## src/rtl/dfa_pkg.sv

```systemverilog
// Shared elaboration-time helpers for the serial pattern DFA: state width and
// KMP border / transition functions evaluated over a constant pattern.
package dfa_pkg;

    localparam int unsigned MAX_PATTERN_W = 16;

    function automatic int unsigned dfa_state_w(input int unsigned width);
        return $clog2(width);
    endfunction

    // Longest proper border of the first k pattern bits (pattern MSB-first in width bits).
    function automatic int dfa_fail(input logic [15:0] pattern, input int width, input int k);
        int  len;
        logic ok;
        len = 0;
        for (int j = MAX_PATTERN_W - 1; j >= 1; j--) begin
            if (len == 0 && j < k) begin
                ok = 1'b1;
                for (int i = 0; i < MAX_PATTERN_W; i++) begin
                    if (i < j && pattern[4'(width - 1 - (k - j + i))] != pattern[4'(width - 1 - i)])
                        ok = 1'b0;
                end
                if (ok) len = j;
            end
        end
        return len;
    endfunction

    // Length of the longest pattern prefix that is a suffix of (prefix_k, b).
    function automatic int dfa_next(input logic [15:0] pattern, input int width, input int k,
                                    input logic b);
        int   len;
        int   t;
        logic ok;
        logic sb;
        len = 0;
        for (int j = MAX_PATTERN_W; j >= 1; j--) begin
            if (len == 0 && j <= k + 1) begin
                ok = 1'b1;
                for (int i = 0; i < MAX_PATTERN_W; i++) begin
                    if (i < j) begin
                        t  = k + 1 - j + i;
                        sb = (t == k) ? b : pattern[4'(width - 1 - t)];
                        if (sb != pattern[4'(width - 1 - i)]) ok = 1'b0;
                    end
                end
                if (ok) len = j;
            end
        end
        return len;
    endfunction

endpackage

```

## src/rtl/seq_dfa_next.sv

```systemverilog
// Combinational DFA transition: (matched prefix length, bit) -> next prefix
// length and full-match flag, from tables built at elaboration.
module seq_dfa_next
    import dfa_pkg::*;
#(
    parameter int unsigned            PATTERN_W = 4,
    parameter logic [PATTERN_W-1:0]   PATTERN   = 4'b1011,
    localparam int unsigned           STATE_W   = dfa_state_w(PATTERN_W),
    localparam int unsigned           LEN_W     = STATE_W + 1
) (
    input  logic [STATE_W-1:0] state,
    input  logic               in_bit,
    output logic [LEN_W-1:0]   next_len,
    output logic               full
);

    localparam int unsigned ROWS = 1 << STATE_W;

    logic [LEN_W-1:0] table_0 [ROWS];
    logic [LEN_W-1:0] table_1 [ROWS];

    // Rows at or above PATTERN_W are unreachable encodings and fall back to 0.
    for (genvar k = 0; k < ROWS; k++) begin : g_row
        if (k < PATTERN_W) begin : g_live
            assign table_0[k] = LEN_W'(dfa_next(16'(PATTERN), int'(PATTERN_W), k, 1'b0));
            assign table_1[k] = LEN_W'(dfa_next(16'(PATTERN), int'(PATTERN_W), k, 1'b1));
        end else begin : g_dead
            assign table_0[k] = '0;
            assign table_1[k] = '0;
        end
    end

    assign next_len = in_bit ? table_1[state] : table_0[state];
    assign full     = (next_len == LEN_W'(PATTERN_W));

endmodule

```

## src/rtl/seq_dfa_detector.sv

```systemverilog
// Serial pattern detector: KMP-style DFA over valid beats with a registered
// match pulse and a saturating, clearable match counter.
module seq_dfa_detector
    import dfa_pkg::*;
#(
    parameter int unsigned            PATTERN_W = 4,
    parameter logic [PATTERN_W-1:0]   PATTERN   = 4'b1011,
    parameter bit                     OVERLAP   = 1'b1,
    parameter int unsigned            COUNT_W   = 8,
    localparam int unsigned           STATE_W   = dfa_state_w(PATTERN_W)
) (
    input  logic               clk,
    input  logic               rst,
    input  logic               in_valid,
    input  logic               in_bit,
    input  logic               count_clr,
    output logic               match,
    output logic [COUNT_W-1:0] match_count,
    output logic [STATE_W-1:0] state
);

    localparam int unsigned LEN_W = STATE_W + 1;

    // Where the DFA resumes after a full match.
    localparam logic [STATE_W-1:0] RESTART =
        OVERLAP ? STATE_W'(dfa_fail(16'(PATTERN), int'(PATTERN_W), int'(PATTERN_W))) : '0;
    localparam logic [COUNT_W-1:0] COUNT_MAX = '1;

    logic [LEN_W-1:0] next_len;
    logic             full;

    seq_dfa_next #(
        .PATTERN_W (PATTERN_W),
        .PATTERN   (PATTERN)
    ) u_next (
        .state    (state),
        .in_bit   (in_bit),
        .next_len (next_len),
        .full     (full)
    );

    always_ff @(posedge clk) begin
        if (rst) begin
            state       <= '0;
            match       <= 1'b0;
            match_count <= '0;
        end else begin
            match <= in_valid & full;
            if (in_valid) state <= full ? RESTART : STATE_W'(next_len);
            // Clear wins over a coincident increment; the pulse above is unaffected.
            if (count_clr)
                match_count <= '0;
            else if (in_valid && full && match_count != COUNT_MAX)
                match_count <= match_count + COUNT_W'(1);
        end
    end

endmodule

```

## config.mk

```make
export PLATFORM = asap7
export DESIGN_NAME = seq_dfa_detector
export DESIGN_NICKNAME = d
export VERILOG_FILES = /design/src/rtl/dfa_pkg.sv /design/src/rtl/seq_dfa_next.sv /design/src/rtl/seq_dfa_detector.sv
export SDC_FILE = /design/constraint.sdc
export NUM_CORES = 1
export LEC_CHECK = 0
export ABC_AREA = 1
export BUFFER_PORTS_ARGS = -buffer_cell BUFx2_ASAP7_75t_R
export CAP_MARGIN = 0
export CORE_MARGIN = 1.5
export CORE_UTILIZATION = 56
export CORNER = BC
export CTS_BUF_LIST = BUFx8_ASAP7_75t_R
export CTS_CLUSTER_SIZE = 12
export DETAILED_ROUTE_END_ITERATION = 10
export GPL_TIMING_DRIVEN = 1
export PLACE_DENSITY = 0.79
export SETUP_SLACK_MARGIN = 40.0
export SYNTH_ARGS = -nofsm -noshare
export SYNTH_HDL_FRONTEND = slang
export SYNTH_SLANG_ARGS = --single-unit
```

## constraint.sdc

```tcl
# times in ps, capacitances in fF
create_clock -name clk -period 170 [get_ports clk]
set_clock_uncertainty 15 [all_clocks]
set_input_delay 34 -clock clk [delete_from_list [all_inputs] [get_ports clk]]
set_output_delay 34 -clock clk [all_outputs]
set_load 2 [all_outputs]
```

==> run metrics, run 1 <==
number of distinct library cells after synthesis=19; syn avg cell area=approximately 0.13 um^2; asr flop ratio synth=0%; port bufs=15; gpl congestion=~0.5; simple-gate share of the synthesized area=36.3%; #FFs+latches synth=11; die width=7.21 um; xor/xnor share of the synthesized area=approximately 5%; H-tree depth=1; Primary FF master, synth=DFFHQNx1; Initial Util=between 50% and 60%; CTS Sinks=11; Ys Warns=1; Halt Stage=global routing; Cell Area, Placed=about 13 um^2; I/O Pins=16; stop err=[ERROR DPL-0038] Utilization greater than 100%, impossible to legalize; Die H=approximately 7.2 um; synth cell count leaders=INVx1, NAND2x1, DFFHQNx1; Yosys top cell by area=DFFHQNx1; Inserted Clock Buffers=3; ranking of synthesized cells by area=DFFHQNx1, NAND2x1, NOR2x2, AOI21x1, NOR2x1; DP HPWL=roughly 140 um; Seq/Total Area, Yosys=32.4%; std cell rows=15; worst_ep kind=register data pin; post-synth design cell area=9.91 um^2; main combinational cell family by area after synthesis=simple AND/OR/NAND/NOR gates; Worst EP post-GRT repair=match_count[6]$_SDFFE_PP0P_/D; Mapped Cells=79; Compound-Gate Fraction of Synth Area=18.4%; largest net degree at the start of global routing=7; post-synth top area share=roughly a third; syn nets=84; post-synthesis adder-cell area fraction=0%; clock buffer depth=2; CTS root buffer=BUFx8; status=aborted with a tool error
[what timing repair did]
| item | in CTS |
|---|---|
| setup buffers | 18 |
| pin swaps | 9 |
| hold endpoints to repair | 1 |
| hold buffers | 1 |
| resized for setup | 30 |
| endpoints found under the setup margin | 19 |
[logic make-up after synthesis]
logic type             Yosys count
XOR/XNOR                         3
buffers and inverters           16
flip-flops                      11
AND/OR/NAND/NOR                 33
AO/OA/AOI/OAI                   16
[stage by stage]
stage	util (%)	hold slack, ps	std cells	worst slack (ps)
CTS	95.7	8.39	161	6.62
global placement	77.9	30.9	138	6.67
detailed placement	77.9	31.2	138	5.96
floorplan	-	15.4	79	6.18
==> inputs of run 2 (changes only) <==
--- a/config.mk
+++ b/config.mk
@@ -8,15 +8,12 @@
 export ABC_AREA = 1
 export BUFFER_PORTS_ARGS = -buffer_cell BUFx2_ASAP7_75t_R
 export CAP_MARGIN = 0
-export CORE_MARGIN = 1.5
-export CORE_UTILIZATION = 56
+export CORE_AREA = 1.5 1.5 9.6 9.8
 export CORNER = BC
-export CTS_BUF_LIST = BUFx8_ASAP7_75t_R
-export CTS_CLUSTER_SIZE = 12
 export DETAILED_ROUTE_END_ITERATION = 10
+export DIE_AREA = 0 0 11.1 11.3
 export GPL_TIMING_DRIVEN = 1
-export PLACE_DENSITY = 0.79
-export SETUP_SLACK_MARGIN = 40.0
+export PLACE_DENSITY_LB_ADDON = 0.15
 export SYNTH_ARGS = -nofsm -noshare
 export SYNTH_HDL_FRONTEND = slang
 export SYNTH_SLANG_ARGS = --single-unit
==> run 2 against run 1 <==
Net effect:
- synthesized cell count unchanged
- synthesized area unchanged
- the flow now finishes without violations
==> run metrics, run 2 <==
asr flop ratio synth=0%; die area=about 130 um^2; Max FO, Critical Path=3; first-pass GRT wire length=between 300 and 400 um; Die H=~11 um; Inserted Clock Buffers=3; Clock Latency Late Sink=between 20 and 30 ps; clock transition at the registers of the reported paths=between 15 and 20 ps; ranking of synthesized cells by area=DFFHQNx1, NAND2x1, NOR2x2, AOI21x1, NOR2x1; CP startpoint=match_count[4]; ANT nets after route=0; Final Hold Fails=0; Slew Limit Fails=0; Yosys top cell by area=DFFHQNx1; Primary FF master, synth=DFFHQNx1; via density per instance=between 3 and 4; DRT iter0 DRCs=7; Ys Warns=1; biggest cell delay along the critical path=between 40 and 50 ps; Post-route DRC=0; P_sw=approximately 0.047 mW; H-tree depth=1; Pre-antenna DRT Iters=2; CTS root buffer=BUFx2; gpl congestion=between 0.4 and 0.5; most flop-heavy register=match_count; Max VDD drop=about 2.2 mV; Total Wirelength=between 150 and 200 um; M4 wire length=16 um; CP bufs+invs=3; CTS Sinks=11; Avg WL per Cell=1.11 um; Pwr Density=around 13000 nW/um^2; commonest non-fill, non-tap cell in the layout=BUFx2; Tcrit/Tclk final=97.7%; R2R Path Start=match_count[0]; die width=~11 um; largest net degree at the start of global routing=7; placed insts=~170; #FFs+latches synth=11; most frequent cells in the layout=BUFx2, BUFx3, NAND2x1; total gr overflow=0; Min-Delay Path Class=in -> reg; DP Worst Slack=~3.4 ps; Setup violations, final=0; largest registers=match_count x8, state x2, match x1; Pwr Total=0.184 mW; Area growth syn-to-layout=48.5%; CORE AREA=65.2 um^2; Seq/Total Area, Yosys=about a third; HP Start=rst; syn avg cell area=0.125 um^2; reg2reg setup slack=between 5 and 6 ps; min cycle time layout=between 150 and 200 ps; Switching Share=between 20% and 30%; vias in the first global route=721; part of the power in registers=54.2%; post-synth top area share=32.4%; std cell rows=30; Max Fclk=6.02 GHz; I/O Pins=16; number of distinct library cells after synthesis=19; Setup crit end kind=output pin; clock power share=35.7%; clock buffer depth=2; maxcap violations=0; syn nets=84; Worst R2R Path Depth=7; RSZ-0062 raised after global routing=true; Total GRT Usage=under 10%; status=finished, final reports clean; Mapped Cells=a little under 80; crit-path cells=BUFx3 > INVx2 > BUFx2; DP HPWL=~170 um; port bufs=15; internal power=about 0.14 mW; Layout Cells excl Fill=between 150 and 200; CP max stage cell=DFFHQNx1; WHS Endpoint=match; Leak Pwr=9.62 nW; Worst Hold Depth=3; M2 wire length=86 um; Initial Util=between 15 and 20%; DR WL M3=about 90 um; RR Endpoint=match_count[3]; Gate power share=around a tenth; synth cell count leaders=INVx1, NAND2x1, DFFHQNx1; final worst slack=just under 4 ps; startpoint types=flip-flop; Tightest Pin Transition=55.4 ps; number of antenna cells inserted=0; critical path's top delay family=buffers and inverters; critical path class=reg -> out; Max-slew headroom=just over 80%; fill count=317; Final nets=roughly 120; share of cells above drive strength 1=slightly above 50%; WP data arrival=117 ps; Via Count=just under 700; max reg flops=8; CTS tree=built; Crit path required time=121 ps; post-synth design cell area=~10 um^2
-- run 2: cell counts after synthesis --
No cell type changed its count.
-- run 2: cell type report --
type                       count  area, um^2  area share (%)
inverter                      16       0.816            5.54
sequential                    11        3.21            21.8
tap                           60        1.75            11.9
multi-input combinational     52        5.92            40.2
clock buffer                   4       0.292            1.98
timing repair buffer          34        2.74            18.6
-- run 2: stage by stage --
step / cell area, um^2 / utilization (%) / setup TNS (ps) / hold WS [ps]
after floorplan: 9.91 / - / 0 / 15.4
after global placement: 13.9 / 21.3 / 0 / 31.9
after detailed placement: 13.9 / 21.3 / 0 / 31.8
after CTS: 14.6 / 22.3 / 0 / 8.55
after global routing: 14.7 / 22.6 / -0.937 / 8.84
final: 14.7 / 22.6 / 0 / 9.13
-- run 2: worst reg2reg max path, stage delays in order (launching register included) --
cell	delay (ps)
DFFHQNx1	40
BUFx3	16
NOR2x2	11
BUFx3	16
NAND2x1	12
XOR2x2	27
NAND2x1	8
AOI21x1	10
-- run 2: power by group through the flow --
stage	Sequential [mW]	Clock (mW)	Combinational, mW
after floorplan	0.103	0	0.0114
after global placement	0.103	0	0.0183
after detailed placement	0.103	0	0.0182
after CTS	0.0999	0.0688	0.0188
after global routing	0.0998	0.0710	0.0197
final	0.100	0.0659	0.0186
-- run 2: worst max-delay path by stage --
stage	to	slack (ps)	cells past startpoint
5_1_grt	match_count[3]	-0.9	7
4_1_cts	match_count[4]	3	3
2_1_floorplan	match_count[6]	6	6
3_3_place_gp	match_count[6]	5	7
6_report	match_count[4]	4	3
3_5_place_dp	match_count[6]	3	7
-- run 2: routing by layer --
metal,global-route usage [%],part of all wire (%)
M5,0.338,1.0
M2,4.51,44
M3,3.97,46
M4,1.51,8.2
M7,0,0
M6,0,0
-- run 2: cell families after synthesis --
family / count (synthesis) / share of synthesized area (%)
compound gates: 16 / 18.4
xor+xnor: 3 / 5.00
buf+inv: 16 / 7.94
flops: 11 / 32.4
simple gates: 33 / 36.3
-- run 2: repair_timing --
item                                    CTS  global route
gates resized for setup                   2             0
hold buffers                              1             0
endpoints found under the setup margin    5             2
pin swaps                                 0             1
hold endpoints to repair                  1             0
setup buffers                             3             2
No activity file was read; power rests on OpenSTA's default activity.
==> inputs of run 3 (changes only) <==
--- a/config.mk
+++ b/config.mk
@@ -5,7 +5,6 @@
 export SDC_FILE = /design/constraint.sdc
 export NUM_CORES = 1
 export LEC_CHECK = 0
-export ABC_AREA = 1
 export BUFFER_PORTS_ARGS = -buffer_cell BUFx2_ASAP7_75t_R
 export CAP_MARGIN = 0
 export CORE_AREA = 1.5 1.5 9.6 9.8
==> run 3 against run 2 <==
Net effect:
- register-to-register slack hardly changed
- clock-buffer cell count stayed put
- cell area is 13% lower
- worst hold slack worse by 1.7 ps
- clock power is 2% lower
- final cell count is 7.3% lower
==> run metrics, run 3 <==
Die H=around 11 um; Pwr Total=~0.18 mW; total gr overflow=0; Final Hold Fails=0; I/O Pins=16; WP data arrival=approximately 170 ps; number of antenna cells inserted=0; Max-slew headroom=~87%; Switching Share=23.3%; Max Fclk=6.05 GHz; Slew Limit Fails=0; vias in the first global route=between 700 and 800; Crit path required time=roughly 180 ps; min cycle time layout=between 150 and 200 ps; Total Wirelength=between 150 and 200 um; status=finished, final reports clean; Tightest Pin Transition=~40 ps; dominant cell by count in the synthesized netlist=INVx1; clock transition at the registers of the reported paths=~16 ps; Ys Warns=1; asr flop ratio synth=0%; commonest non-fill, non-tap cell in the layout=BUFx2; syn avg cell area=0.118 um^2; critical path class=reg -> reg; die area=125 um^2; CTS Sinks=11; Leak Pwr=between 7 and 8 nW; largest registers=match_count x8, state x2, match x1; Inserted Clock Buffers=3; Pwr Density=13900 nW/um^2; CORE AREA=~65 um^2; Pre-antenna DRT Iters=2; share of cells above drive strength 1=a little under half; final worst slack=about 4.7 ps; gpl congestion=0.479; CTS tree=built; Initial Util=a little over an eighth; RSZ-0062 raised after global routing=false; Setup violations, final=0; max reg flops=8; clock power share=roughly 36%; Min-Delay Path Class=in -> reg; std cell rows=30; ANT nets after route=0; Setup crit end kind=flip-flop; H-tree depth=1; Via Count=between 700 and 800; #FFs+latches synth=11; Area growth syn-to-layout=46.7%; Layout Cells excl Fill=approximately 160; P_sw=about 0.042 mW; via density per instance=about 4.3; CTS root buffer=BUFx2; Yosys top cell by area=DFFHQNx1; port bufs=15; DP Worst Slack=-7.74 ps; Final nets=110; Setup TNS=0 ps; Total GRT Usage=2.09%; DRT iter0 DRCs=14; Hold-fix buffers, CTS=1; synth cell count leaders=INVx1, DFFHQNx1, NOR2x1; placed insts=approximately 160; Max VDD drop=2.23 mV; part of the power in registers=a little under three fifths; Post-route DRC=0; Mapped Cells=74; largest net degree at the start of global routing=13; Max FO, Critical Path=6; Post-CTS Repair Setup Buffers=0; syn nets=between 70 and 80; Clock Latency Late Sink=approximately 30 ps; Primary FF master, synth=DFFHQNx1; die width=about 11 um; number of distinct library cells after synthesis=25; startpoint types=flip-flop; most flop-heavy register=match_count; Seq/Total Area, Yosys=36.6%; Gate power share=about 8.4%; Avg WL per Cell=1.20 um; ranking of synthesized cells by area=DFFHQNx1, INVx1, NOR2x1, OR3x1, AND3x1; post-synth design cell area=approximately 8.8 um^2; post-synth top area share=36.6%; hold slack=approximately 7.4 ps; PostCTS Resize Cnt=0; most frequent cells in the layout=BUFx2, BUFx3, INVx1; maxcap violations=0; internal power=approximately 0.14 mW; clock buffer depth=2; Tcrit/Tclk final=between 90 and 100%; first-pass GRT wire length=~330 um; DP HPWL=approximately 160 um
## run 3: layout make-up
cell class	count	area (um^2)
inverters	15	0.700
flip-flops and latches	11	3.21
multi-input cells	44	4.46
well taps	60	1.75
repair buffers	30	2.45
fillers	302	52.3
clock buffers	4	0.292
## run 3: per-stage QoR
stage          util, %  instance area, um^2
2_1_floorplan        -                 8.78
3_3_place_gp      19.2                 12.5
3_5_place_dp      19.2                 12.5
4_1_cts           19.7                 12.9
5_1_grt           19.7                 12.9
6_report          19.7                 12.9
## run 3: critical path, stage by stage, from the launching register on
cell and delay (ps):
DFFHQNx1 51, INVx1 14, AND5x1 33, AND5x1 31
AO21x2 13
## run 3: power groups by stage
stage          sequential [mW]  combinational [mW]  clock (mW)
2_1_floorplan            0.102             0.00682           0
3_3_place_gp             0.102              0.0148           0
3_5_place_dp             0.102              0.0147           0
4_1_cts                 0.0990              0.0153      0.0668
5_1_grt                 0.0989              0.0159      0.0700
6_report                0.0990              0.0151      0.0648
## run 3: final timing paths
check                       from        endpoint  slack [ps]  cells after the start
hold reg to reg   match_count[7]  match_count[7]          34                      2
setup / recovery  match_count[4]  match_count[5]           5                      4
hold / removal         count_clr  match_count[7]           7                      3
setup reg to reg  match_count[4]  match_count[5]           5                      4
## run 3: kinds of logic (layout without fill, tap and decap cells)
logic type	count (synthesis)	count (layout)	synth area share [%]
buffers and inverters	19	49	12.5
AO/OA/AOI/OAI	11	11	14.3
flip-flops	11	11	36.6
AND/OR/NAND/NOR	33	33	36.6
## run 3: layer usage
metal	vias up	global-route usage, %	wire [um]
M6	0	0	0
M5	0	0.845	3
M3	49	3.55	81
M2	343	4.48	88
M4	7	1.45	23
M1	310	-	-
M7	-	0	0
==> inputs of run 4 (changes only) <==
--- a/config.mk
+++ b/config.mk
@@ -13,6 +13,7 @@
 export DIE_AREA = 0 0 11.1 11.3
 export GPL_TIMING_DRIVEN = 1
 export PLACE_DENSITY_LB_ADDON = 0.15
+export SETUP_SLACK_MARGIN = 10.0
 export SYNTH_ARGS = -nofsm -noshare
 export SYNTH_HDL_FRONTEND = slang
 export SYNTH_SLANG_ARGS = --single-unit
==> run 4 against run 3 <==
Net effect:
- combinational power grew 21%
- clock-buffer cell count did not move
- die area did not move
- highest routed layer unchanged
- sequential share of layout area fell by 2.5 points
- total power increased by 2.8%
- routed wire length grew 8.6%
- largest cell class unchanged
- sequential power barely moved
- via count up 9.2%
==> run metrics, run 4 (synthesized netlist as in run 3, its figures left out) <==
CORE AREA=between 60 and 70 um^2; DRT iter0 DRCs=18; WP data arrival=175 ps; largest registers=match_count x8, state x2, match x1; fill count=around 320; std cell rows=30; Area growth syn-to-layout=63.7%; CP Capture Point=match_count[5]; CTS tree=built; Pwr Density=roughly 13000 nW/um^2; Via Count=slightly below 800; Tightest Pin Transition=between 30 and 40 ps; Initial Util=around 13%; internal power=0.139 mW; Setup violations, final=0; ANT nets after route=0; placed insts=158; Crit path required time=183 ps; critical path class=reg -> reg; die width=11.1 um; Gate power share=under 10%; Leak Pwr=~11 nW; Final nets=~120; largest net degree at the start of global routing=11; min cycle time layout=roughly 160 ps; RR Endpoint=match_count[5]; P_sw=0.0444 mW; clock buffer depth=2; Tcrit/Tclk final=between 90% and 100%; Setup TNS=0 ps; post-route cell area=14.3 um^2; most frequent cells in the layout=BUFx3, BUFx2, DFFHQNx1; Min-Delay Path Class=in -> reg; share of cells above drive strength 1=between 50% and 60%; CTS Sinks=11; HP Start=count_clr; first-pass GRT wire length=335 um; final worst slack=between 8 and 9 ps; I/O Pins=16; startpoint types=flip-flop; Max FO, Critical Path=6; commonest non-fill, non-tap cell in the layout=BUFx3; Avg WL per Cell=~1.2 um; part of the power in registers=between 50% and 60%; Total GRT Usage=under 10%; CTS root buffer=BUFx2; number of antenna cells inserted=0; CP startpoint=match_count[2]; Worst R2R Path Depth=4; DP Worst Slack=-6.27 ps; clock power share=roughly 36%; Layout Cells excl Fill=roughly 180; Post-route DRC=0; DP HPWL=167 um; port bufs=15; clock transition at the registers of the reported paths=17 ps; status=finished, final reports clean; most flop-heavy register=match_count; Total Wirelength=~210 um; Setup crit end kind=flip-flop; RSZ-0062 raised after global routing=true; max reg flops=8; R2R Path Start=match_count[2]; gpl congestion=about 0.48; H-tree depth=1; Die H=11.3 um; total gr overflow=0; maxcap violations=0; Inserted Clock Buffers=3; Pre-antenna DRT Iters=2; Clock Latency Late Sink=between 30 and 40 ps; Cell Area, Placed=between 10 and 15 um^2; Final Hold Fails=0; biggest cell delay along the critical path=approximately 43 ps; die area=125 um^2; Max Fclk=6.19 GHz; crit-path cells=OR4x2 > AO21x1 > OR3x1 > AO21x2; via density per instance=about 4.3; Max VDD drop=2.59 mV; vias in the first global route=about 810; Slew Limit Fails=0; Pwr Total=approximately 0.18 mW; Switching Share=24.2%; reg2reg setup slack=between 8 and 9 ps; Max-slew headroom=between 80% and 90%; CP max stage cell=DFFHQNx1
run 4: routing by layer:
| layer | track usage [%] | vias up | wire length, um |
|---|---|---|---|
| M7 | 0 | - | 0 |
| M6 | 0 | 0 | 0 |
| M5 | 0.676 | 0 | 6 |
| M4 | 1.86 | 8 | 22 |
| M3 | 4.37 | 36 | 101 |
| M2 | 3.77 | 392 | 84 |
| M1 | - | 338 | - |
run 4: worst min-delay path by stage:
stage                     end  slack (ps)  depth (start not counted)
6_report       match_count[7]           9                          3
5_1_grt        match_count[7]           7                          3
4_1_cts        match_count[7]           9                          3
3_5_place_dp            match          33                          2
3_3_place_gp            match          32                          2
2_1_floorplan           match          15                          1
run 4: power groups by stage:
stage	Combinational [mW]	Sequential, mW	Clock (mW)
2_1_floorplan	0.00681	0.102	0
3_3_place_gp	0.0148	0.102	0
3_5_place_dp	0.0149	0.102	0
4_1_cts	0.0164	0.0989	0.0689
5_1_grt	0.0190	0.0988	0.0722
6_report	0.0182	0.0989	0.0668
run 4: final cells by class:
class                           count  area [um^2]  share of cell area (%)
Clock buffer                        4        0.292                    2.03
Inverter                           15        0.744                    5.18
Multi-Input combinational cell     44         4.46                    31.1
Sequential cell                    11         3.22                    22.5
Tap cell                           60         1.75                    12.2
Timing Repair Buffer               44         3.88                    27.0
run 4: per-stage QoR:
stage	utilization (%)	hold WS [ps]
detailed placement	19.0	32.6
finish	22.0	8.82
global route	22.0	7.38
CTS	21.1	8.54
floorplan	-	15.4
global placement	19.0	32.3
run 4: worst max-delay path, delay by kind of cell, from the launching register on:
family          cells  cell delay [ps]
simple gates        2               62
compound gates      2               39
flops               1               43
run 4: repair_timing:
item,CTS,global route
endpoints found under the hold margin,1,0
setup endpoints to repair,11,11
setup buffers,10,5
hold buffers,1,0
resized for setup,1,10
pin swaps,1,0
